This design was run with modified .lib files in place of the original ASAP7 PDK's. Gate delays, capacitances and power were changed (see the excerpt below), so these are not the results of the original ASAP7. The PDK's .lef, .gds and wire RC files are unchanged.

File: src/rtl/rgb_color_scheduler_if.sv
// Pixel, configuration, mapper and RGB handshake signals for rgb_color_scheduler.
// The scheduler takes the master side; the surrounding environment takes the slave side.
interface rgb_color_scheduler_if;
  logic        cfg_we;
  logic [1:0]  cfg_sel;
  logic [31:0] cfg_data;
  logic        pix_valid;
  logic        pix_ready;
  logic [15:0] pix_iter;
  logic        map_do_color;
  logic [15:0] map_data;
  logic [31:0] map_coeff;
  logic        map_done;
  logic [3:0]  map_value;
  logic        rgb_valid;
  logic        rgb_ready;
  logic [11:0] rgb_out;
  logic        busy;
  logic        timeout_err;

  modport master (
    input  cfg_we, cfg_sel, cfg_data, pix_valid, pix_iter, map_done, map_value, rgb_ready,
    output pix_ready, map_do_color, map_data, map_coeff, rgb_valid, rgb_out, busy, timeout_err
  );

  modport slave (
    output cfg_we, cfg_sel, cfg_data, pix_valid, pix_iter, map_done, map_value, rgb_ready,
    input  pix_ready, map_do_color, map_data, map_coeff, rgb_valid, rgb_out, busy, timeout_err
  );
endinterface

File: src/rtl/rgb_color_scheduler.sv
// Time-shares one colour mapper across the R, G and B coefficients and packs
// the three 4-bit results into a 12-bit VGA word; in-set pixels go straight to black.
module rgb_color_scheduler #(
  parameter logic [15:0] MAX_ITER_DEF = 16'd255,
  parameter logic [31:0] R_COEFF_DEF  = 32'h3DCCCCCD,
  parameter logic [31:0] G_COEFF_DEF  = 32'h3E4CCCCD,
  parameter logic [31:0] B_COEFF_DEF  = 32'h3E99999A,
  parameter int unsigned TIMEOUT      = 32'd255
) (
  input  logic                  clk,
  input  logic                  reset_n,
  rgb_color_scheduler_if.master bus
);
  localparam logic [7:0] TIMEOUT_LIM = 8'(TIMEOUT);

  typedef enum logic [2:0] {
    S_IDLE      = 3'd0,
    S_ISSUE     = 3'd1,
    S_WAIT_DONE = 3'd2,
    S_RELEASE   = 3'd3,
    S_OUTPUT    = 3'd4
  } state_e;

  state_e           state_q, state_d;
  logic [1:0]       ch_q, ch_d;
  logic [7:0]       cnt_q, cnt_d;
  logic [2:0][3:0]  slot_q, slot_d;
  logic [2:0][31:0] coeff_q, coeff_d;
  logic [15:0]      max_iter_q, max_iter_d;
  logic [15:0]      map_data_q, map_data_d;
  logic [31:0]      map_coeff_q, map_coeff_d;
  logic [11:0]      rgb_out_q, rgb_out_d;
  logic             terr_q, terr_d;
  logic             accept_s, in_set_s, expired_s, last_ch_s;
  logic             pix_ready_s, busy_s, rgb_valid_s, do_color_s;

  function automatic logic [31:0] coeff_of(input logic [2:0][31:0] c, input logic [1:0] ch);
    logic [31:0] r;
    case (ch)
      2'd0:    r = c[0];
      2'd1:    r = c[1];
      2'd2:    r = c[2];
      default: r = c[0];
    endcase
    return r;
  endfunction

  assign accept_s  = bus.pix_valid && (state_q == S_IDLE);
  assign in_set_s  = (bus.pix_iter >= max_iter_q);
  assign expired_s = (cnt_q == TIMEOUT_LIM);
  assign last_ch_s = (ch_q == 2'd2);

  // State register
  always_ff @(posedge clk or negedge reset_n) begin
    if (!reset_n) begin
      state_q <= S_IDLE;
    end else begin
      state_q <= state_d;
    end
  end

  // Next-state decode
  always_comb begin
    state_d = state_q;
    case (state_q)
      S_IDLE: begin
        if (accept_s) begin
          state_d = in_set_s ? S_OUTPUT : S_ISSUE;
        end else begin
          state_d = S_IDLE;
        end
      end
      S_ISSUE:     state_d = S_WAIT_DONE;
      S_WAIT_DONE: begin
        if (bus.map_done || expired_s) begin
          state_d = S_RELEASE;
        end else begin
          state_d = S_WAIT_DONE;
        end
      end
      S_RELEASE: begin
        if (!bus.map_done || expired_s) begin
          state_d = last_ch_s ? S_OUTPUT : S_ISSUE;
        end else begin
          state_d = S_RELEASE;
        end
      end
      S_OUTPUT: begin
        if (bus.rgb_ready) begin
          state_d = S_IDLE;
        end else begin
          state_d = S_OUTPUT;
        end
      end
      default: state_d = S_IDLE;
    endcase
  end

  // Outputs decoded from the state register only
  always_comb begin
    pix_ready_s = 1'b0;
    busy_s      = 1'b1;
    rgb_valid_s = 1'b0;
    do_color_s  = 1'b0;
    case (state_q)
      S_IDLE: begin
        pix_ready_s = 1'b1;
        busy_s      = 1'b0;
      end
      S_WAIT_DONE: do_color_s  = 1'b1;
      S_OUTPUT:    rgb_valid_s = 1'b1;
      default:     busy_s      = 1'b1;
    endcase
  end

  // Datapath next values: config registers, channel sequencing and result slots
  always_comb begin
    coeff_d     = coeff_q;
    max_iter_d  = max_iter_q;
    ch_d        = ch_q;
    cnt_d       = cnt_q;
    slot_d      = slot_q;
    map_data_d  = map_data_q;
    map_coeff_d = map_coeff_q;
    rgb_out_d   = rgb_out_q;
    terr_d      = terr_q;
    if (bus.cfg_we) begin
      case (bus.cfg_sel)
        2'd0:    coeff_d[0] = bus.cfg_data;
        2'd1:    coeff_d[1] = bus.cfg_data;
        2'd2:    coeff_d[2] = bus.cfg_data;
        2'd3:    max_iter_d = bus.cfg_data[15:0];
        default: max_iter_d = max_iter_q;
      endcase
    end else begin
      coeff_d = coeff_q;
    end
    case (state_q)
      S_IDLE: begin
        if (accept_s) begin
          map_data_d = bus.pix_iter;
          ch_d       = 2'd0;
          slot_d     = '0;
          rgb_out_d  = in_set_s ? 12'h000 : rgb_out_q;
        end else begin
          ch_d = ch_q;
        end
      end
      S_ISSUE: begin
        // Snapshot here so a config write cannot disturb an in-flight mapper pass
        map_coeff_d = coeff_of(coeff_q, ch_q);
        cnt_d       = 8'd0;
      end
      S_WAIT_DONE: begin
        if (bus.map_done) begin
          slot_d[ch_q] = bus.map_value;
          cnt_d        = 8'd0;
        end else if (expired_s) begin
          slot_d[ch_q] = 4'h0;
          terr_d       = 1'b1;
          cnt_d        = 8'd0;
        end else begin
          cnt_d = (cnt_q == 8'hFF) ? cnt_q : cnt_q + 8'd1;
        end
      end
      S_RELEASE: begin
        if (!bus.map_done || expired_s) begin
          terr_d = terr_q | (bus.map_done & expired_s);
          cnt_d  = 8'd0;
          if (last_ch_s) begin
            rgb_out_d = {slot_q[0], slot_q[1], slot_q[2]};
          end else begin
            ch_d = ch_q + 2'd1;
          end
        end else begin
          cnt_d = (cnt_q == 8'hFF) ? cnt_q : cnt_q + 8'd1;
        end
      end
      S_OUTPUT: rgb_out_d = rgb_out_q;
      default:  cnt_d     = 8'd0;
    endcase
  end

  // Datapath registers
  always_ff @(posedge clk or negedge reset_n) begin
    if (!reset_n) begin
      coeff_q     <= {B_COEFF_DEF, G_COEFF_DEF, R_COEFF_DEF};
      max_iter_q  <= MAX_ITER_DEF;
      ch_q        <= 2'd0;
      cnt_q       <= 8'd0;
      slot_q      <= '0;
      map_data_q  <= 16'd0;
      map_coeff_q <= 32'd0;
      rgb_out_q   <= 12'h000;
      terr_q      <= 1'b0;
    end else begin
      coeff_q     <= coeff_d;
      max_iter_q  <= max_iter_d;
      ch_q        <= ch_d;
      cnt_q       <= cnt_d;
      slot_q      <= slot_d;
      map_data_q  <= map_data_d;
      map_coeff_q <= map_coeff_d;
      rgb_out_q   <= rgb_out_d;
      terr_q      <= terr_d;
    end
  end

  assign bus.pix_ready    = pix_ready_s;
  assign bus.busy         = busy_s;
  assign bus.rgb_valid    = rgb_valid_s;
  assign bus.map_do_color = do_color_s;
  assign bus.map_data     = map_data_q;
  assign bus.map_coeff    = map_coeff_q;
  assign bus.rgb_out      = rgb_out_q;
  assign bus.timeout_err  = terr_q;
endmodule
File: src/flat_wrapper.sv
// flat-port wrapper written by rule: the top's interface ports become plain ports
module rgb_color_scheduler_flat 
#(
  parameter logic [15:0] MAX_ITER_DEF = 16'd255,
  parameter logic [31:0] R_COEFF_DEF  = 32'h3DCCCCCD,
  parameter logic [31:0] G_COEFF_DEF  = 32'h3E4CCCCD,
  parameter logic [31:0] B_COEFF_DEF  = 32'h3E99999A,
  parameter int unsigned TIMEOUT      = 32'd255
)
  (clk, reset_n, bus_cfg_we, bus_cfg_sel, bus_cfg_data, bus_pix_valid, bus_pix_iter, bus_map_done, bus_map_value, bus_rgb_ready, bus_pix_ready, bus_map_do_color, bus_map_data, bus_map_coeff, bus_rgb_valid, bus_rgb_out, bus_busy, bus_timeout_err);
  rgb_color_scheduler_if bus_i ();
  input  logic clk;
  input  logic reset_n;
  input wire logic [$bits(bus_i.cfg_we)-1:0] bus_cfg_we;
  input wire logic [$bits(bus_i.cfg_sel)-1:0] bus_cfg_sel;
  input wire logic [$bits(bus_i.cfg_data)-1:0] bus_cfg_data;
  input wire logic [$bits(bus_i.pix_valid)-1:0] bus_pix_valid;
  input wire logic [$bits(bus_i.pix_iter)-1:0] bus_pix_iter;
  input wire logic [$bits(bus_i.map_done)-1:0] bus_map_done;
  input wire logic [$bits(bus_i.map_value)-1:0] bus_map_value;
  input wire logic [$bits(bus_i.rgb_ready)-1:0] bus_rgb_ready;
  output wire logic [$bits(bus_i.pix_ready)-1:0] bus_pix_ready;
  output wire logic [$bits(bus_i.map_do_color)-1:0] bus_map_do_color;
  output wire logic [$bits(bus_i.map_data)-1:0] bus_map_data;
  output wire logic [$bits(bus_i.map_coeff)-1:0] bus_map_coeff;
  output wire logic [$bits(bus_i.rgb_valid)-1:0] bus_rgb_valid;
  output wire logic [$bits(bus_i.rgb_out)-1:0] bus_rgb_out;
  output wire logic [$bits(bus_i.busy)-1:0] bus_busy;
  output wire logic [$bits(bus_i.timeout_err)-1:0] bus_timeout_err;
  assign bus_i.cfg_we = bus_cfg_we;
  assign bus_i.cfg_sel = bus_cfg_sel;
  assign bus_i.cfg_data = bus_cfg_data;
  assign bus_i.pix_valid = bus_pix_valid;
  assign bus_i.pix_iter = bus_pix_iter;
  assign bus_i.map_done = bus_map_done;
  assign bus_i.map_value = bus_map_value;
  assign bus_i.rgb_ready = bus_rgb_ready;
  assign bus_pix_ready = bus_i.pix_ready;
  assign bus_map_do_color = bus_i.map_do_color;
  assign bus_map_data = bus_i.map_data;
  assign bus_map_coeff = bus_i.map_coeff;
  assign bus_rgb_valid = bus_i.rgb_valid;
  assign bus_rgb_out = bus_i.rgb_out;
  assign bus_busy = bus_i.busy;
  assign bus_timeout_err = bus_i.timeout_err;
  rgb_color_scheduler #(.MAX_ITER_DEF(MAX_ITER_DEF), .R_COEFF_DEF(R_COEFF_DEF), .G_COEFF_DEF(G_COEFF_DEF), .B_COEFF_DEF(B_COEFF_DEF), .TIMEOUT(TIMEOUT)) u_core (.clk(clk), .reset_n(reset_n), .bus(bus_i));
endmodule
File: config.mk
export PLATFORM = asap7
export DESIGN_NAME = rgb_color_scheduler_flat
export DESIGN_NICKNAME = d
export VERILOG_FILES = /design/src/rtl/rgb_color_scheduler_if.sv /design/src/rtl/rgb_color_scheduler.sv /design/src/flat_wrapper.sv
export SDC_FILE = /design/constraint.sdc
export NUM_CORES = 1
export LEC_CHECK = 0
export BUFFER_PORTS_ARGS = -buffer_cell BUFx3_ASAP7_75t_R
export CAP_MARGIN = 20
export CORE_MARGIN = 1
export CORE_UTILIZATION = 45
export CORNER = WC
export CTS_CLUSTER_DIAMETER = 40
export CTS_CLUSTER_SIZE = 30
export DETAILED_ROUTE_END_ITERATION = 8
export PLACE_DENSITY = 0.66
export SLEW_MARGIN = 20
export SYNTH_ARGS = -nofsm -noshare
export SYNTH_HDL_FRONTEND = slang
export SYNTH_SLANG_ARGS = --single-unit
export WC_NLDM_LIB_FILES = /design/modified/asap7sc7p5t_AO_RVT_SS_nldm_211120.lib /design/modified/asap7sc7p5t_INVBUF_RVT_SS_nldm_220122.lib /design/modified/asap7sc7p5t_OA_RVT_SS_nldm_211120.lib /design/modified/asap7sc7p5t_SIMPLE_RVT_SS_nldm_211120.lib /design/modified/asap7sc7p5t_SEQ_RVT_SS_nldm_220123.lib
File: constraint.sdc
# times in ps, capacitances in fF
create_clock -name clk -period 1350 [get_ports clk]
set_input_delay 135 -clock clk [delete_from_list [all_inputs] [get_ports clk]]
set_output_delay 135 -clock clk [all_outputs]
set_load 1 [all_outputs]
File: asap7_excerpts/config.mk
# Excerpt of asap7/config.mk
# A value set with ?= is a default, which the design's own settings replace.
export DONT_USE_CELLS          = *x1p*_ASAP7* *xp*_ASAP7*
export DONT_USE_CELLS          += SDF* ICG*
export MIN_ROUTING_LAYER       ?= M2
export MIN_CLK_ROUTING_LAYER   ?= M4
export MAX_ROUTING_LAYER       ?= M7
File: asap7_excerpts/tech.lef
# Excerpt of asap7/lef/asap7_tech_1x_201209.lef
LAYER M2
  TYPE ROUTING ;
  DIRECTION HORIZONTAL ;
  WIDTH 0.018 ;
  PITCH 0.045 0.036 ;
END M2
LAYER M3
  TYPE ROUTING ;
  DIRECTION VERTICAL ;
  PITCH 0.036 ;
  WIDTH 0.018 ;
END M3
LAYER M4
  TYPE ROUTING ;
  DIRECTION HORIZONTAL ;
  PITCH 0.048 ;
  WIDTH 0.024 ;
END M4
LAYER M5
  TYPE ROUTING ;
  DIRECTION VERTICAL ;
  PITCH 0.048 ;
  WIDTH 0.024 ;
END M5
LAYER M6
  TYPE ROUTING ;
  DIRECTION HORIZONTAL ;
  PITCH 0.064 ;
  WIDTH 0.032 ;
END M6
LAYER M7
  TYPE ROUTING ;
  DIRECTION VERTICAL ;
  PITCH 0.064 ;
  WIDTH 0.032 ;
  TYPE ROUTING ;
  DIRECTION VERTICAL ;
END M7
# Excerpt of asap7/lef/asap7sc7p5t_28_R_1x_220121a.lef
SITE asap7sc7p5t
  CLASS CORE ;
  SIZE 0.054 BY 0.270 ;
END asap7sc7p5t
File: asap7_excerpts/setRC.tcl
# Excerpt of asap7/setRC.tcl
# Resistance in kohm and capacitance in fF, per um of wire. Final timing uses extracted values instead.
set_layer_rc -layer M2 -resistance 4.62311E-02 -capacitance 1.84542E-01
set_layer_rc -layer M3 -resistance 3.63251E-02 -capacitance 1.53955E-01
set_layer_rc -layer M4 -resistance 2.03083E-02 -capacitance 1.89434E-01
set_layer_rc -layer M5 -resistance 1.93005E-02 -capacitance 1.71593E-01
set_layer_rc -layer M6 -resistance 1.18619E-02 -capacitance 1.76146E-01
set_layer_rc -layer M7 -resistance 1.25311E-02 -capacitance 1.47030E-01
set_wire_rc -signal -resistance 3.23151E-02 -capacitance 1.73323E-01
set_wire_rc -clock -resistance 5.13971E-02 -capacitance 1.44549E-01
File: asap7_excerpts/modified/cells.lib
/* modified .lib (not the original values) */
/* An excerpt, not the whole library; the values are the modified ones that the flow read. It holds,
   for a selection of cell families, the type with the most total area after synthesis of the first
   run. Some cells of the worst setup path after synthesis of the first run are included. Some of
   that path's arcs have their delay table, with only the index points near the path's slews and
   loads. The other tables are samples, cut to their first index points. All files have the units
   and conditions of the first. Everything else is left out. */
/* /design/modified/asap7sc7p5t_AO_RVT_SS_nldm_211120.lib (modified) */
library (asap7sc7p5t_AO_RVT_SS_nldm_211120) {
  delay_model : table_lookup;
  capacitive_load_unit (1,ff);
  leakage_power_unit : "1pW";
  time_unit : "1ps";
  voltage_unit : "1V";
  input_threshold_pct_fall : 50;
  input_threshold_pct_rise : 50;
  nom_voltage : 0.63;
  output_threshold_pct_fall : 50;
  output_threshold_pct_rise : 50;
  slew_lower_threshold_pct_fall : 10;
  slew_lower_threshold_pct_rise : 10;
  slew_upper_threshold_pct_fall : 90;
  slew_upper_threshold_pct_rise : 90;
  lu_table_template (delay_template_7x7_x1) {
    variable_1 : input_net_transition;
    variable_2 : total_output_net_capacitance;
  }
  power_lut_template (power_template_7x7_x1) {
    variable_1 : input_transition_time;
    variable_2 : total_output_net_capacitance;
  }
  cell (AO21x1_ASAP7_75t_R) {
    area : 0.08748;
    leakage_power () {
      value : 2425.27;
    }
    pin (Y) {
      direction : output;
      function : "(A1 * A2) + (B)";
      max_capacitance : 46.08;
      internal_power () {
        related_pin : "B";
        when : "(!A1 * !A2)";
        rise_power (power_template_7x7_x1) {
          index_1 ("5, 10, 20");
          index_2 ("0.72, 1.44");
          values ( \
            "0.0817417, 0.0844232", \
            "0.0793739, 0.0821592", \
            "0.0750205, 0.0774849" \
          );
        }
      }
    }
    pin (A1) {
      direction : input;
      capacitance : 0.483636;
    }
    pin (A2) {
      direction : input;
      capacitance : 0.496557;
    }
    pin (B) {
      direction : input;
      capacitance : 0.497393;
    }
  }
  cell (AOI211x1_ASAP7_75t_R) {
    area : 0.17496;
    pin (Y) {
      direction : output;
      function : "(!A1 * !B * !C) + (!A2 * !B * !C)";
      max_capacitance : 46.08;
      timing () {
        related_pin : "A2";
        timing_sense : negative_unate;
        timing_type : combinational;
        cell_rise (delay_template_7x7_x1) {
          index_1 ("20, 40, 80");
          index_2 ("2.88, 5.76");
          values ( \
            "36.5661, 59.3083", \
            "39.6532, 62.4656", \
            "45.0117, 68.2938" \
          );
        }
      }
    }
    pin (A1) {
      direction : input;
      capacitance : 0.715087;
    }
    pin (A2) {
      direction : input;
      capacitance : 0.79229;
    }
    pin (B) {
      direction : input;
      capacitance : 0.770909;
    }
    pin (C) {
      direction : input;
      capacitance : 0.850144;
    }
  }
}
/* /design/modified/asap7sc7p5t_INVBUF_RVT_SS_nldm_220122.lib (modified) */
library (asap7sc7p5t_INVBUF_RVT_SS_nldm_211120) {
  lu_table_template (delay_template_7x7_x1) {
    variable_1 : input_net_transition;
    variable_2 : total_output_net_capacitance;
  }
  cell (BUFx2_ASAP7_75t_R) {
    area : 0.0729;
    leakage_power () {
      value : 2998.58;
    }
    pin (Y) {
      direction : output;
      function : "A";
      max_capacitance : 92.16;
      timing () {
        related_pin : "A";
        timing_sense : positive_unate;
        timing_type : combinational;
        cell_rise (delay_template_7x7_x1) {
          index_1 ("10, 20, 40, 80, 160, 320");
          index_2 ("1.44, 2.88, 5.76");
          values ( \
            "30.2498, 36.3694, 47.3648", \
            "34.3815, 40.446, 51.5659", \
            "42.2073, 48.2953, 59.4256", \
            "53.9275, 60.187, 71.4631", \
            "70.0704, 76.7128, 88.0747", \
            "91.8157, 99.325, 111.367" \
          );
        }
      }
    }
    pin (A) {
      direction : input;
      capacitance : 0.501435;
    }
  }
  cell (INVx1_ASAP7_75t_R) {
    area : 0.04374;
    leakage_power () {
      value : 685.943;
    }
    pin (Y) {
      direction : output;
      function : "!A";
      max_capacitance : 46.08;
      timing () {
        related_pin : "A";
        timing_sense : negative_unate;
        timing_type : combinational;
        cell_rise (delay_template_7x7_x1) {
          index_1 ("5, 10, 20");
          index_2 ("0.72, 1.44, 2.88");
          values ( \
            "7.84946, 11.5524, 18.8642", \
            "9.24735, 12.9758, 20.296", \
            "12.0159, 15.8228, 23.1593" \
          );
        }
      }
    }
    pin (A) {
      direction : input;
      capacitance : 0.520889;
    }
  }
}
/* /design/modified/asap7sc7p5t_OA_RVT_SS_nldm_211120.lib (modified) */
library (asap7sc7p5t_OA_RVT_SS_nldm_211120) {
  lu_table_template (delay_template_7x7_x1) {
    variable_1 : input_net_transition;
    variable_2 : total_output_net_capacitance;
  }
  cell (OA211x2_ASAP7_75t_R) {
    area : 0.11664;
    leakage_power () {
      value : 1863.12;
    }
    pin (Y) {
      direction : output;
      function : "(A1 * B * C) + (A2 * B * C)";
      max_capacitance : 92.16;
      timing () {
        related_pin : "A1";
        timing_sense : positive_unate;
        timing_type : combinational;
        cell_rise (delay_template_7x7_x1) {
          index_1 ("5, 10");
          index_2 ("1.44, 2.88");
          values ( \
            "30.2671, 35.4867", \
            "31.3771, 36.5839" \
          );
        }
      }
    }
    pin (A1) {
      direction : input;
      capacitance : 0.339388;
    }
    pin (A2) {
      direction : input;
      capacitance : 0.361052;
    }
    pin (B) {
      direction : input;
      capacitance : 0.273706;
    }
    pin (C) {
      direction : input;
      capacitance : 0.281367;
    }
  }
}
/* /design/modified/asap7sc7p5t_SIMPLE_RVT_SS_nldm_211120.lib (modified) */
library (asap7sc7p5t_SIMPLE_RVT_SS_nldm_211120) {
  lu_table_template (delay_template_7x7_x1) {
    variable_1 : input_net_transition;
    variable_2 : total_output_net_capacitance;
  }
  power_lut_template (power_template_7x7_x1) {
    variable_1 : input_transition_time;
    variable_2 : total_output_net_capacitance;
  }
  cell (AND3x1_ASAP7_75t_R) {
    area : 0.08748;
    leakage_power () {
      value : 2578.34;
    }
    pin (Y) {
      direction : output;
      function : "(A * B * C)";
      max_capacitance : 46.08;
      timing () {
        related_pin : "A";
        timing_sense : positive_unate;
        timing_type : combinational;
        cell_rise (delay_template_7x7_x1) {
          index_1 ("5, 10, 20");
          index_2 ("0.72, 1.44, 2.88");
          values ( \
            "27.1849, 32.1303, 40.7097", \
            "28.2111, 33.1272, 41.7312", \
            "30.5632, 35.4939, 44.0918" \
          );
        }
      }
    }
    pin (A) {
      direction : input;
      capacitance : 0.493801;
    }
    pin (B) {
      direction : input;
      capacitance : 0.46002;
    }
    pin (C) {
      direction : input;
      capacitance : 0.459309;
    }
  }
  cell (MAJx2_ASAP7_75t_R) {
    area : 0.13122;
    leakage_power () {
      value : 3390.22;
    }
    pin (Y) {
      direction : output;
      function : "(A * B) + (A * C) + (B * C)";
      max_capacitance : 92.16;
      timing () {
        related_pin : "A";
        timing_sense : positive_unate;
        timing_type : combinational;
        cell_rise (delay_template_7x7_x1) {
          index_1 ("5, 10, 20");
          index_2 ("1.44, 2.88, 5.76");
          values ( \
            "28.2219, 33.4636, 42.5406", \
            "29.5795, 34.8066, 43.8946", \
            "32.4249, 37.6405, 46.7113" \
          );
        }
      }
    }
    pin (A) {
      direction : input;
      capacitance : 0.544762;
    }
    pin (B) {
      direction : input;
      capacitance : 1.02531;
    }
    pin (C) {
      direction : input;
      capacitance : 0.864969;
    }
  }
  cell (NAND2x1_ASAP7_75t_R) {
    area : 0.08748;
    leakage_power () {
      value : 1050.5;
    }
    pin (Y) {
      direction : output;
      function : "(!A) + (!B)";
      max_capacitance : 46.08;
      timing () {
        related_pin : "A";
        timing_sense : negative_unate;
        timing_type : combinational;
        cell_rise (delay_template_7x7_x1) {
          index_1 ("5, 10");
          index_2 ("0.72, 1.44, 2.88");
          values ( \
            "13.4356, 17.6959, 26.0369", \
            "14.9114, 19.2082, 27.5839" \
          );
        }
      }
    }
    pin (A) {
      direction : input;
      capacitance : 0.786164;
    }
    pin (B) {
      direction : input;
      capacitance : 0.785777;
    }
  }
  cell (NOR2x1_ASAP7_75t_R) {
    area : 0.08748;
    leakage_power () {
      value : 1325.48;
    }
    pin (Y) {
      direction : output;
      function : "(!A * !B)";
      max_capacitance : 46.08;
      timing () {
        related_pin : "A";
        timing_sense : negative_unate;
        timing_type : combinational;
        cell_rise (delay_template_7x7_x1) {
          index_1 ("5, 10, 20");
          index_2 ("0.72, 1.44, 2.88");
          values ( \
            "11.4347, 15.2477, 22.7907", \
            "12.773, 16.6143, 24.1883", \
            "15.0898, 18.9599, 26.5799" \
          );
        }
      }
      internal_power () {
        related_pin : "B";
        rise_power (power_template_7x7_x1) {
          index_1 ("5, 10");
          index_2 ("0.72, 1.44");
          values ( \
            "0.166529, 0.168952", \
            "0.162064, 0.164971" \
          );
        }
      }
    }
    pin (A) {
      direction : input;
      capacitance : 0.705154;
    }
    pin (B) {
      direction : input;
      capacitance : 0.716741;
    }
  }
  cell (OR3x1_ASAP7_75t_R) {
    area : 0.08748;
    leakage_power () {
      value : 2066.99;
    }
    pin (Y) {
      direction : output;
      function : "(A) + (B) + (C)";
      max_capacitance : 46.08;
    }
    pin (A) {
      direction : input;
      capacitance : 0.384425;
    }
    pin (B) {
      direction : input;
      capacitance : 0.357632;
    }
    pin (C) {
      direction : input;
      capacitance : 0.357997;
    }
  }
  cell (OR5x1_ASAP7_75t_R) {
    area : 0.11664;
    pin (Y) {
      direction : output;
      function : "(A) + (B) + (C) + (D) + (E)";
      max_capacitance : 46.08;
      timing () {
        related_pin : "A";
        timing_sense : positive_unate;
        timing_type : combinational;
        cell_fall (delay_template_7x7_x1) {
          index_1 ("80, 160");
          index_2 ("1.44, 2.88, 5.76");
          values ( \
            "114.565, 130.236, 155.596", \
            "134.415, 150.468, 176.641" \
          );
        }
      }
    }
    pin (A) {
      direction : input;
      capacitance : 0.338141;
    }
    pin (B) {
      direction : input;
      capacitance : 0.304317;
    }
    pin (C) {
      direction : input;
      capacitance : 0.303236;
    }
    pin (D) {
      direction : input;
      capacitance : 0.304132;
    }
    pin (E) {
      direction : input;
      capacitance : 0.330169;
    }
  }
  cell (TIEHIx1_ASAP7_75t_R) {
    area : 0.04374;
    leakage_power () {
      value : 1.74921;
    }
    pin (H) {
      direction : output;
      function : "1";
    }
  }
  cell (XOR2x2_ASAP7_75t_R) {
    area : 0.16038;
    leakage_power () {
      value : 3324.45;
    }
    pin (Y) {
      direction : output;
      function : "(A * !B) + (!A * B)";
      max_capacitance : 92.16;
      timing () {
        related_pin : "A";
        timing_sense : positive_unate;
        timing_type : combinational;
        when : "!B";
        cell_rise (delay_template_7x7_x1) {
          index_1 ("5, 10");
          index_2 ("1.44, 2.88, 5.76");
          values ( \
            "25.5933, 30.3238, 38.4745", \
            "26.7218, 31.4422, 39.5871" \
          );
        }
      }
    }
    pin (A) {
      direction : input;
      capacitance : 0.745584;
    }
    pin (B) {
      direction : input;
      capacitance : 0.793017;
    }
  }
}
/* /design/modified/asap7sc7p5t_SEQ_RVT_SS_nldm_220123.lib (modified) */
library (asap7sc7p5t_SEQ_RVT_SS_nldm_220123) {
  lu_table_template (delay_template_7x7) {
    variable_1 : input_net_transition;
    variable_2 : total_output_net_capacitance;
  }
  power_lut_template (passive_power_template_7x1) {
    variable_1 : input_transition_time;
  }
  cell (DFFASRHQNx1_ASAP7_75t_R) {
    area : 0.37908;
    leakage_power () {
      value : 5606.15;
    }
    pin (QN) {
      direction : output;
      function : "IQN";
      max_capacitance : 46.08;
      timing () {
        related_pin : "CLK";
        timing_sense : non_unate;
        timing_type : rising_edge;
        cell_fall (delay_template_7x7) {
          index_1 ("5, 10");
          index_2 ("1.44, 2.88, 5.76, 11.52");
          values ( \
            "122.887, 142.335, 170.488, 215.241", \
            "125.426, 144.877, 173.012, 217.814" \
          );
        }
      }
    }
    pin (CLK) {
      direction : input;
      capacitance : 0.342846;
      internal_power () {
        when : "(!D * !RESETN * !SETN * !QN)";
        rise_power (passive_power_template_7x1) {
          index_1 ("5, 10");
          values ( \
            "0.258967, 0.257049" \
          );
        }
      }
    }
    pin (D) {
      direction : input;
      capacitance : 0.416971;
    }
    pin (RESETN) {
      direction : input;
      capacitance : 0.55618;
    }
    pin (SETN) {
      direction : input;
      capacitance : 0.810864;
    }
    ff (IQN,IQNN) {
      clear : "!SETN";
      clocked_on : "CLK";
      next_state : "!D";
      preset : "!RESETN";
    }
  }
}
# results with the modified .lib
Yosys cells after proc, flatten, opt, wreduce, memory -nomap -nowiden
Cells that the tools add are included.

word-level totals
  word-level logic and storage cells = 98
  flip-flop bits (word level) = 198
  input bits = 60
  output and inout bits = 65

operators by class
  muxes and demuxes = 37
  bitwise operators = 4
  equality and inequality tests = 18
  add/subtract/negate cells = 2
  $lt $le $gt $ge = 3
  reductions and logical operators = 20

operators by type and width
  kind                                                   count
  two-way mux 12 bit                                     7
  one-hot mux 32 bit (2 select lines)                    1
  one-hot mux 12 bit (2 select lines)                    2
  two-way mux 8 bit                                      4
  one-hot mux 8 bit (3 select lines)                     1
  >= comparator 16 bit                                   1
  two-way mux 3 bit                                      5
  one-hot mux 3 bit (5 select lines)                     1
  bitwise AND 12 bit                                     1
  bitwise mux 12 bit                                     1
  NOT 12 bit                                             1
  inequality test 2 x 1 -> 1 bit, second input constant  5
  AND reduction 2 bit                                    5
  adder 8 x 1 -> 8 bit, second input constant            1
  demux 4 bit (select 2 bit)                             1
  equality test 8 bit, second input constant             1
  two-way mux 1 bit                                      8
  AND reduction 4 bit                                    2
  equality test 2 bit, second input constant             3
  equality test 3 x 2 -> 1 bit, second input constant    2
  two-way mux 2 bit                                      3
  nonzero test 2 bit                                     3
  AND reduction 5 bit                                    1
  equality test 2 x 1 -> 1 bit, second input constant    2
  19 further kinds                                       22

Longest topological paths before layout
Gate-level depths: netlist of the first run.

  depth after elaboration = 9
  depth in mapped cells = 8
  gate-level depth less buffers = 5

Worst setup path after synthesis of the first run
OpenSTA, ideal clock, no wires.

  path type = register to register
  start point = reg u_core.cnt_q[0]
  end point = reg u_core.rgb_out_q[5], in the netlist u_core.bus.rgb_out[5]
  path buffers = 3
  stages on the path, launching flop included = 8
  slack = 725.7 ps
  data arrival time = 578.4 ps
  data required time = 1,304.1 ps
  library setup time = 45.9 ps
  clock period less this slack = 624.3 ps
  path through = DFFASRHQNx1 > OR5x1 > OR3x1 > BUFx3 > AOI211x1 > BUFx2 > AO33x2 > BUFx2

between the ends
  word-level cells in the longest chain between the ends = 4

ends and longest elaborated chain
  item                                      RTL line                    source
  from (decl)                               rgb_color_scheduler.sv:26   logic [7:0] cnt_q, cnt_d;
  from (signal assigned)                    rgb_color_scheduler.sv:200  cnt_q <= cnt_d;
  equality test 8 bit                       rgb_color_scheduler.sv:50   assign expired_s = (cnt_q == TIMEOUT_LIM);
  logical OR 1 bit                          rgb_color_scheduler.sv:167  if (!bus.map_done || expired_s) begin
  inequality test 2 x 1 -> 1 bit (no line)  --
  AND reduction 5 bit (no line)             --
  to (signal assigned)                      rgb_color_scheduler.sv:204  rgb_out_q <= rgb_out_d;
  to (decl)                                 rgb_color_scheduler.sv:32   logic [11:0] rgb_out_q, rgb_out_d;

No other way between the ends.
A chain may end at the register's enable or synchronous reset.

Worst setup path after layout of the first run
  start point = reg u_core.state_q[0]
  end point = reg u_core.rgb_out_q[5], in the netlist u_core.bus.rgb_out[5]

between the ends
  word-level cells in the longest chain between the ends = 4
  elaborated cells between the ends (all ways) = 10
  those cells by class = 5 x eq/ne; 1 x mux; 4 x reduce/logical

ends and longest elaborated chain
  item                                      RTL line                                               source
  from (decl)                               rgb_color_scheduler.sv:24                              state_e state_q, state_d;
  from (signal assigned)                    rgb_color_scheduler.sv:58                              state_q <= state_d;
  zero test 3 bit                           rgb_color_scheduler.sv:48, rgb_color_scheduler.sv:138
  logical AND 1 bit                         rgb_color_scheduler.sv:48                              assign accept_s = bus.pix_valid && (state_q == S_IDLE);
  inequality test 2 x 1 -> 1 bit (no line)  --
  AND reduction 5 bit (no line)             --

Parallel ways exist; a longest one is shown, timed or not.

The excerpt's cells in the synthesized netlist of the first run
cells by type
  cell type                      count  area (um2)
  DFFASRHQNx1                    198    75.058
  AO21x1                         140    12.247
  NOR2x1                         129    11.285
  BUFx2                          116    8.456
  OA211x2                        67     7.815
  NAND2x1                        76     6.648
  INVx1                          121    5.293
  OR3x1                          41     3.587
  AND3x1                         28     2.449
  XOR2x2                         12     1.925
  AOI211x1                       2      0.350
  MAJx2                          2      0.262
  OR5x1                          1      0.117
  TIEHIx1                        1      0.044
  types not in the excerpt (17)  114    12.772
  all cells                      1,048  148.308

Cell delays on the worst setup path before layout of the first run
OpenSTA, ideal clock, no wires.

start of the path
  path type = register to register
  clock arrival at the launching flip-flop = 0.0 ps

arcs
  cell type    timing arc  transitions  input slew (ps)  fanout  output load (fF)  cell delay (ps)
  DFFASRHQNx1  CLK->QN     rise->fall   0.0              6       3.41              145.0
  OR5x1        A->Y        fall->fall   89.2             5       2.53              128.7
  OR3x1        B->Y        fall->fall   64.7             1       0.58              74.9
  BUFx3        A->Y        fall->fall   26.5             9       4.53              44.8
  AOI211x1     A2->Y       fall->rise   26.1             6       4.48              50.1
  BUFx2        A->Y        rise->rise   91.6             10      4.03              67.1
  AO33x2       A3->Y       rise->rise   42.1             1       0.50              39.5
  BUFx2        A->Y        rise->rise   15.7             1       0.42              28.3

at the end point
  data arrival time = 578.4 ps
  data required time = 1,304.1 ps
  slack = 725.7 ps

# results with the modified .lib
==> results.py, run 1 <==
metrics = {
    "synthesis": {
        "syn_area_um2": 148,
        "yosysMostFrequentCell": "DFFASRHQNx1",
        "synth_top_area_share_pct": 50.6,
        "synth_top_flop_cell": "DFFASRHQNx1",
        "synth_top_area_cell": "DFFASRHQNx1",
        "yosysUniqueCellTypes": 31,
        "synthCells": 1048,
        "synth.area.top_cells": "DFFASRHQNx1 (51%), AO21x1 (8.3%), NOR2x1 (7.6%)",
        "syn_area_per_cell_um2": 0.142,
        "ys_seq_elements": 198,
        "synth_seq_area_share_pct": 50.6,
        "yosys_warnings": 1,
        "async_flop_share_pct": 100,
        "ys_top_cells_by_count": "DFFASRHQNx1 (198), AO21x1 (140), NOR2x1 (129)",
    },
    "final_layout": {
        "n_antenna_cell": 0,
        "nFillCells": 1784,
        "area_growth_pct": 17.3,
        "multi_input_area_um2": 58.5,
        "seq_area_um2": 75.1,
        "nets": 1379,
        "drive_above_1_share_pct": 27.4,
    },
    "global_routing": {
        "grt_pass1_vias": 9016,
        "grt_max_degree": 87,
        "grt_util_all_layers_pct": 8.82,
        "grt_pass1_wl_mm": 4.66,
        "grt_remaining_overflow": 0,
    },
    "timing": {
        "finalClockSkew_ps": 10.5,
        "worst_slack_ps": 674,
        "relSlewSlack_pct": 29.0,
        "worst_slew_pin_slew_ps": 227,
        "setup_violations": 0,
        "rsz0062_at_grt": "no",
        "drv_slew": 0,
        "min_period_ps": 676,
        "tns_ps": 0,
        "hold_viol_final": 0,
        "max_clock_freq_ghz": 1.48,
        "period_share_pct": 50.1,
    },
    "pwr": {
        "fin_total_pwr_mw": 0.564,
        "p_leak_nw": 2190,
        "peakVddDrop_mv": 1.08,
        "cellPowerDensity_nw_per_um2": 3240,
    },
    "worst_setup_path": {
        "critPathArrivalTime_ps": 812,
        "endpoint_kind": "flop",
        "r2r_setup_slack_ps": 674,
        "reg2reg_to": "u_core.bus.rgb_out[5]",
        "crit_type": "flop to flop",
        "worstSetupStartpointType": "flop",
        "critPathRequiredTime_ps": 1486,
        "regToRegStartpoint": "u_core.state_q[0]",
        "reg2reg_depth": 5,
        "cp_max_fo": 20,
    },
    "die": {
        "initial_utilization_pct": 46.0,
        "io_pins": 125,
        "die_h_um": 20.2,
        "die_w_um": 20.2,
        "die_area_um2": 406,
        "row_count": 66,
        "core_area_um2": 322,
    },
    "min_path": {
        "hold_start": "bus_cfg_data[3]",
        "worstHoldPathType": "primary input to flop",
        "whs_endpoint": "u_core.coeff_q[67]",
        "hold_path_depth": 2,
    },
    "place": {
        "dp_slack_ps": 697,
        "gp_congestion": 0.557,
        "hpwl_mm": 1.91,
        "place.port_buffers": 124,
    },
    "route": {
        "drc": 0,
        "drtPass1Iterations": 4,
        "viasPerCell": 6.88,
        "wl_mm": 2.93,
        "ant_nets": 0,
        "drtIter0Drc": 304,
        "vias": 10100,
        "avgRoutedWirePerCell_um": 2.00,
    },
    "clock_network": {
        "clock-sinks": 198,
        "tritoncts": "built",
        "numCtsBuffers": 17,
        "clock_path_buffers": 2,
        "root_buffer": "BUFx4",
        "htree_levels": 4,
        "cts.reportedPaths.clkPinSlew_ps": 30,
        "postCtsSetupBuffers": 0,
        "clkLatencyLatePin_ps": 148,
        "cts_resized": 0,
    },
    "run": {
        "cap_viol_max_count": 0,
    },
    "run_status": {
        "status": "finished, final reports clean",
    },
}
## critical path, stage by stage, from the launching register on
cell and delay, ps:
DFFASRHQNx1 161, AND3x1 115, NAND2x1 92, BUFx2 88
OR3x1 127, AO33x2 75
## layout make-up
type / instances / area share (%)
clock buffer: 21 / 2.49
multi-input combinational: 602 / 33.7
clock inverter: 11 / 1.15
timing repair buffer: 181 / 9.31
tap: 132 / 2.21
inverter: 121 / 3.05
tie: 198 / 4.98
sequential: 198 / 43.2
## stage by stage
stage	instances	util (%)	area, µm²	hold WS [ps]
floorplan	1245	-	157	76.3
global placement	1389	50.7	164	111
detailed placement	1391	50.8	164	111
CTS	1437	53.1	171	0.209
global route	1464	53.9	174	0.106
finish	1464	53.9	174	9.56
## logic make-up after synthesis
group | after synthesis | synth area share (%)
simple gates | 303 | 18.0
fa+ha+maj | 2 | 0.177
xor+xnor | 12 | 1.30
flops | 198 | 50.6
compound gates | 285 | 20.0
other cells | 1 | 0.0295
buf+inv | 247 | 9.90
## repair_timing
item,4_1_cts,5_1_grt
hold endpoints to repair,94,43
hold buffers,14,19
setup endpoints to repair,0,0
## routing by layer
layer	track usage, %	share of wire (%)	routed length (µm)	vias to the layer above
M7	0	0	0	-
M6	0	0	0	0
M5	2.43	3.2	95	0
M4	2.02	8.8	257	89
M3	17.5	49	1430	573
M2	21.5	39	1150	5620
M1	-	-	-	3783
## flip-flops by register name (all words and copies together), names as in the netlist
name	flops
u_core.max_iter_q	16
u_core.state_q	3
u_core.coeff_q	96
u_core.bus.map_data	16
u_core.bus.timeout_err	1
u_core.ch_q	2
u_core.bus.rgb_out	12
u_core.bus.map_coeff	32
u_core.slot_q	12
u_core.cnt_q	8
## worst max path at each step
stage                            startpoint                    end  slack (ps)  depth (start not counted)
after CTS                 u_core.state_q[2]       bus_map_do_color         684                          4
after floorplan             u_core.cnt_q[0]  u_core.bus.rgb_out[5]         726                          7
final                     u_core.state_q[0]  u_core.bus.rgb_out[5]         674                          5
after global routing      u_core.state_q[0]       bus_map_do_color         657                          4
after detailed placement  u_core.state_q[0]  u_core.bus.rgb_out[5]         697                          5
after global placement    u_core.state_q[0]  u_core.bus.rgb_out[2]         708                          5
## placed cells by master (no fill, tap or decap), drive strengths merged, types with 5 or more instances in the layout
cell type	count
AND2	8
OR3	41
DFFASRHQN	198
OA211	67
OA21	34
AND3	28
AO33	13
AO21	140
BUF	202
TIEHI	198
OAI21	5
INV	128
AO32	13
AO22	5
NOR2	129
XOR2	12
OR2	11
NAND2	76
AND5	5
## power breakdown
group          switching, mW  internal, mW
clock network         0.0471        0.0655
logic                 0.0974         0.135
registers             0.0161         0.201
No activity file was read; power rests on OpenSTA's default activity.
==> run 2: changes to the inputs <==
--- a/config.mk
+++ b/config.mk
@@ -5,6 +5,7 @@
 export SDC_FILE = /design/constraint.sdc
 export NUM_CORES = 1
 export LEC_CHECK = 0
+export ABC_AREA = 1
 export BUFFER_PORTS_ARGS = -buffer_cell BUFx3_ASAP7_75t_R
 export CAP_MARGIN = 20
 export CORE_MARGIN = 1
@@ -13,7 +14,7 @@
 export CTS_CLUSTER_DIAMETER = 40
 export CTS_CLUSTER_SIZE = 30
 export DETAILED_ROUTE_END_ITERATION = 8
-export PLACE_DENSITY = 0.66
+export PLACE_DENSITY = 0.65
 export SLEW_MARGIN = 20
 export SYNTH_ARGS = -nofsm -noshare
 export SYNTH_HDL_FRONTEND = slang
==> constraint.sdc (replaced) <==
# times in ps, capacitances in fF
create_clock -name clk -period 635 [get_ports clk]
set_input_delay 63.5 -clock clk [delete_from_list [all_inputs] [get_ports clk]]
set_output_delay 63.5 -clock clk [all_outputs]
set_load 1 [all_outputs]
# results with the modified .lib
==> run 2 against run 1 <==
Effect of this change:
- combinational power up 110%
- register-to-register slack worse by 580 ps
- synthesized cell count up 6.1%
- sequential power up 120%
- largest power group unchanged
==> results.py, run 2 <==
metrics = {
    "synthesis": {
        "synth-simple-area-share_pct": 18.1,
        "synthCells": 1112,
        "syn_area_per_cell_um2": 0.138,
        "synth_seq_area_share_pct": 48.9,
        "syn_area_um2": 154,
        "yosysMostFrequentCell": "DFFASRHQNx1",
        "yosys_warnings": 1,
        "yosysUniqueCellTypes": 29,
        "synth_fa_ha_area_share_pct": 0,
        "synth.area.top_cells": "DFFASRHQNx1 (49%), AO21x1 (6.7%), NOR2x1 (5.7%)",
        "synth_top_area_share_pct": 48.9,
        "synth_top_flop_cell": "DFFASRHQNx1",
        "synth_top_area_cell": "DFFASRHQNx1",
        "synth_comb_area_leader": "compound AO/OA/AOI/OAI gates",
        "synth_xor_area_share_pct": 1.46,
        "synth_compound_area_share_pct": 21.3,
        "ys_seq_elements": 198,
        "ys_top_cells_by_count": "DFFASRHQNx1 (198), INVx1 (177), AO21x1 (117)",
        "async_flop_share_pct": 100,
    },
    "route": {
        "m2_length_mm": 1.18,
        "viasPerCell": 6.45,
        "top_layer_used": "M5",
        "wl_mm": 3.23,
        "drc": 0,
        "drtIter0Drc": 285,
        "drtPass1Iterations": 4,
        "avgRoutedWirePerCell_um": 1.87,
        "ant_nets": 0,
        "vias": 11200,
        "wl_m3_mm": 1.69,
        "wl_m4_um": 270,
    },
    "timing": {
        "finalClockSkew_ps": 9.92,
        "max_clock_freq_ghz": 1.66,
        "tns_ps": 0,
        "hold_ws_ps": 9.93,
        "worst_slack_ps": 32.7,
        "hold_viol_final": 0,
        "setup_violations": 0,
        "drv_slew": 0,
        "worst_slew_pin_slew_ps": 243,
        "period_share_pct": 94.9,
        "min_period_ps": 602,
        "relSlewSlack_pct": 24.1,
        "rsz0062_at_grt": "no",
    },
    "clock_network": {
        "clock-sinks": 198,
        "htree_levels": 4,
        "root_buffer": "BUFx4",
        "cts.reportedPaths.clkPinSlew_ps": 29,
        "clock_path_buffers": 2,
        "clkLatencyLatePin_ps": 150,
        "tritoncts": "built",
        "numCtsBuffers": 17,
    },
    "global_routing": {
        "grt_max_degree": 73,
        "grt_pass1_wl_mm": 5.18,
        "grt_pass1_vias": 10500,
        "grt_util_all_layers_pct": 9.69,
        "grt_remaining_overflow": 0,
    },
    "place": {
        "dp_slack_ps": 117,
        "gp_congestion": 0.554,
        "hpwl_mm": 2.05,
        "place.port_buffers": 124,
        "place_area_um2": 171,
        "post-place-cells": 1481,
    },
    "run_status": {
        "status": "finished, final reports clean",
    },
    "worst_setup_path": {
        "critPathArrivalTime_ps": 539,
        "cpMaxStageDelayCell": "DFFASRHQNx1",
        "slowest_delay_ps": 164,
        "endpoint_kind": "output port",
        "worstSetupStartpointType": "flop",
        "crit_type": "flop to output port",
        "cp_num_buf_inv": 2,
        "worstPathCellList": "NAND2x2 > NOR2x1 > BUFx2 > BUFx3",
        "cp_max_fo": 19,
        "cp_top_family": "flip-flops",
        "critPathRequiredTime_ps": 572,
    },
    "die": {
        "initial_utilization_pct": 45.4,
        "die_area_um2": 419,
        "io_pins": 125,
        "die_w_um": 20.5,
        "die_h_um": 20.5,
        "core_area_um2": 338,
        "row_count": 68,
    },
    "pwr": {
        "seq_power_share_pct": 39.3,
        "p_sw_mw": 0.360,
        "p_leak_nw": 2640,
        "swShare_pct": 29.6,
        "peakVddDrop_mv": 2.51,
        "fin_total_pwr_mw": 1.22,
        "intPower_mw": 0.853,
        "power_frac_comb_pct": 40.9,
        "cellPowerDensity_nw_per_um2": 6290,
        "clkPwrFrac_pct": 19.8,
    },
    "min_path": {
        "worstHoldPathType": "primary input to flop",
    },
    "final_layout": {
        "n_antenna_cell": 0,
        "nets": 1644,
        "area_growth_pct": 25.9,
        "finish.utilization_pct": 57.2,
        "nFillCells": 1805,
        "layout_common_cells": "BUFx2 (222), DFFASRHQNx1 (198), TIEHIx1 (198), INVx1 (174), BUFx3 (125)",
        "final_common_cell": "BUFx2",
        "regMostFlops": "u_core.coeff_q",
        "largest_register_ffs": 96,
        "finalNonFillerCells": 1733,
        "drive_above_1_share_pct": 34.3,
        "fin_area_um2": 193,
    },
    "run": {
        "cap_viol_max_count": 0,
    },
}
## run 2: path summary, 6_finish.rpt
| check | slack [ps] | start | end | cells after the start |
|---|---|---|---|---|
| worst max-delay path | 33 | u_core.state_q[0] | bus_pix_ready | 4 |
| worst min-delay path | 10 | bus_map_done | u_core.slot_q[4] | 5 |
| worst max register to register | 97 | u_core.state_q[0] | u_core.bus.map_coeff[30] | 6 |
| worst min register to register | 96 | u_core.bus.rgb_out[11] | u_core.bus.rgb_out[11] | 1 |
| max in group asynchronous | 461 | reset_n | u_core.max_iter_q[5] | 5 |
| min in group asynchronous | 25 | reset_n | u_core.bus.map_coeff[14] | 5 |
## run 2: cell families after synthesis
logic type | after synthesis
and+or+nand+nor | 309
AOI/OAI and AO/OA | 307
buffers and inverters | 283
DFF | 198
xor gates and xnor gates | 14
other | 1
## run 2: what timing repair did
action                                  in CTS  in global routing
endpoints found under the hold margin      217                  0
hold buffers                               218                  0
setup buffers                                0                  2
endpoints found under the setup margin       1                  2
pin swaps                                    0                  0
## run 2: area by class of cell
cell class	count	area (µm²)	area share (%)
tie	198	8.66	4.48
multi-input combinational	630	62.8	32.5
tap	136	3.97	2.05
timing repair buffer	358	28.7	14.9
sequential	198	75.1	38.8
inverter	181	8.06	4.17
clock inverter	10	1.52	0.784
clock buffer	22	4.59	2.38
## run 2: layer usage
| metal | global-route usage [%] | up-vias |
|---|---|---|
| M1 | - | 4253 |
| M2 | 21.7 | 6225 |
| M3 | 21.0 | 594 |
| M4 | 2.00 | 98 |
| M5 | 2.38 | 0 |
| M6 | 0 | 0 |
| M7 | 0 | - |
## run 2: power by group through the flow
stage | Clock, mW | Combinational, mW | Sequential (mW)
5_1_grt | 0.253 | 0.523 | 0.482
3_5_place_dp | 0 | 0.449 | 0.485
2_1_floorplan | 0 | 0.342 | 0.479
4_1_cts | 0.244 | 0.496 | 0.478
3_3_place_gp | 0 | 0.445 | 0.484
6_report | 0.241 | 0.497 | 0.477
## run 2: worst min-delay path: cells and delay by family
family                 cells  cell delay, ps
AO/OA/AOI/OAI              2              24
buffers and inverters      2              75
AND/OR/NAND/NOR            1              29
==> run 3: changes to the inputs <==
--- a/config.mk
+++ b/config.mk
@@ -14,6 +14,7 @@
 export CTS_CLUSTER_DIAMETER = 40
 export CTS_CLUSTER_SIZE = 30
 export DETAILED_ROUTE_END_ITERATION = 8
+export HOLD_SLACK_MARGIN = 3.0
 export PLACE_DENSITY = 0.65
 export SLEW_MARGIN = 20
 export SYNTH_ARGS = -nofsm -noshare
==> constraint.sdc (replaced) <==
# times in ps, capacitances in fF
create_clock -name clk -period 635 [get_ports clk]
set_input_delay 63.5 -clock clk [delete_from_list [all_inputs] [get_ports clk]]
set_output_delay 63.5 -clock clk [all_outputs]
set_load 2 [all_outputs]
# results with the modified .lib
==> run 3 against run 2 <==
Effect of this change:
- critical path depth unchanged
- maximum frequency shrank 1.4%
- final cell count rose by 0.17%
- via count about the same
- non-clock buffer count increased by 3
- power increased by 1.6%
- sequential cell count is the same
- count of clock-buffer cells in the layout unchanged
- clock skew is essentially flat
- first-iteration DRC count increased by 0.35%
- critical endpoint unchanged
==> results.py, run 3 (synthesized netlist as in run 2, its figures left out) <==
metrics = {
    "route": {
        "drtPass1Iterations": 4,
        "vias": 11200,
        "avgRoutedWirePerCell_um": 1.86,
        "drc": 0,
        "viasPerCell": 6.43,
        "wl_mm": 3.23,
        "ant_nets": 0,
        "drtIter0Drc": 286,
    },
    "clock_network": {
        "cts.reportedPaths.clkPinSlew_ps": 29,
        "clkLatencyLatePin_ps": 150,
        "root_buffer": "BUFx4",
        "clock_path_buffers": 2,
        "numCtsBuffers": 17,
        "tritoncts": "built",
        "htree_levels": 4,
        "clock-sinks": 198,
    },
    "pwr": {
        "fin_total_pwr_mw": 1.23,
        "cellPowerDensity_nw_per_um2": 6380,
        "peakVddDrop_mv": 2.52,
        "p_leak_nw": 2640,
    },
    "die": {
        "row_count": 68,
        "die_h_um": 20.5,
        "initial_utilization_pct": 45.4,
        "core_area_um2": 338,
        "die_w_um": 20.5,
        "io_pins": 125,
        "die_area_um2": 419,
    },
    "timing": {
        "min_period_ps": 611,
        "rsz0062_at_grt": "no",
        "drv_slew": 0,
        "max_clock_freq_ghz": 1.64,
        "finalClockSkew_ps": 9.90,
        "hold_ws_ps": 20.3,
        "setup_violations": 0,
        "hold_viol_final": 0,
        "worst_slew_pin_slew_ps": 244,
        "relSlewSlack_pct": 23.8,
        "period_share_pct": 96.2,
        "tns_ps": 0,
    },
    "place": {
        "hpwl_mm": 2.05,
        "gp_congestion": 0.554,
        "place.port_buffers": 124,
    },
    "run": {
        "cap_viol_max_count": 0,
    },
    "worst_setup_path": {
        "critPathRequiredTime_ps": 572,
        "critPathArrivalTime_ps": 548,
        "worstSetupStartpointType": "flop",
        "endpoint_kind": "output port",
        "reg2reg_depth": 6,
        "cp_max_fo": 19,
        "crit_type": "flop to output port",
    },
    "final_layout": {
        "layout_common_cells": "BUFx2 (225), DFFASRHQNx1 (198), TIEHIx1 (198), INVx1 (174), BUFx3 (125)",
        "nFillCells": 1805,
        "area_growth_pct": 26.0,
        "final_common_cell": "BUFx2",
        "n_antenna_cell": 0,
        "drive_above_1_share_pct": 34.4,
        "regMostFlops": "u_core.coeff_q",
        "nets": 1647,
        "largest_register_ffs": 96,
    },
    "min_path": {
        "worstHoldPathType": "primary input to flop",
        "hold_path_depth": 6,
    },
    "global_routing": {
        "grt_remaining_overflow": 0,
        "grt_pass1_vias": 10500,
        "grt_max_degree": 73,
        "grt_util_all_layers_pct": 9.68,
        "grt_pass1_wl_mm": 5.18,
    },
    "run_status": {
        "status": "finished, final reports clean",
    },
}
## run 3: what timing repair did
action / CTS / global route
hold buffers: 218 / 3
endpoints found under the hold margin: 222 / 3
endpoints found under the setup margin: 2 / 2
setup buffers: 0 / 2
## run 3: area by class of cell
cell class              count  area (µm²)  share of cell area [%]
clock buffers              22        4.59                    2.37
multi-input cells         630        62.8                    32.4
well taps                 136        3.97                    2.05
tie cells                 198        8.66                    4.47
repair buffers            361        28.9                    15.0
clock inverters            10        1.52                   0.783
flip-flops and latches    198        75.1                    38.8
inverters                 181        8.06                    4.17
## run 3: path summary, 6_finish.rpt
kind                                   startpoint                       end  slack (ps)
max in group asynchronous                 reset_n      u_core.max_iter_q[5]         459
hold reg to reg            u_core.bus.rgb_out[11]    u_core.bus.rgb_out[11]          96
setup / recovery                u_core.state_q[0]             bus_pix_ready          24
min in group asynchronous                 reset_n  u_core.bus.map_coeff[18]          25
hold / removal                   bus_map_value[0]          u_core.slot_q[4]          20
setup reg to reg                u_core.state_q[0]  u_core.bus.map_coeff[30]          95
## run 3: layer usage
layer	vias up	wire [µm]	global-route usage, %	share of wire (%)
M1	4259	-	-	-
M2	6232	1190	21.6	37
M3	572	1690	21.0	52
M4	105	263	2.03	8.1
M5	0	94	2.38	2.9
M6	0	0	0	0
M7	-	0	0	0
## run 3: through the flow
stage | setup WS [ps] | std cells | util (%) | area, µm²
6_report | 23.9 | 1736 | 57.2 | 194
3_3_place_gp | 127 | 1478 | 50.5 | 171
5_1_grt | 3.73 | 1736 | 57.2 | 194
4_1_cts | 18.6 | 1731 | 57.1 | 193
2_1_floorplan | 206 | 1309 | - | 162
3_5_place_dp | 117 | 1481 | 50.6 | 171
## run 3: power by group
part / leakage [nW] / total, mW / internal, mW / switching (mW)
logic: 1830 / 0.516 / 0.273 / 0.242
registers: 650 / 0.478 / 0.438 / 0.0391
clock network: 166 / 0.241 / 0.144 / 0.0968
## run 3: critical path: stages, from the launching register on
cell and delay (ps):
DFFASRHQNx1 164, NAND2x2 62, NOR2x1 28, BUFx2 76, BUFx3 61
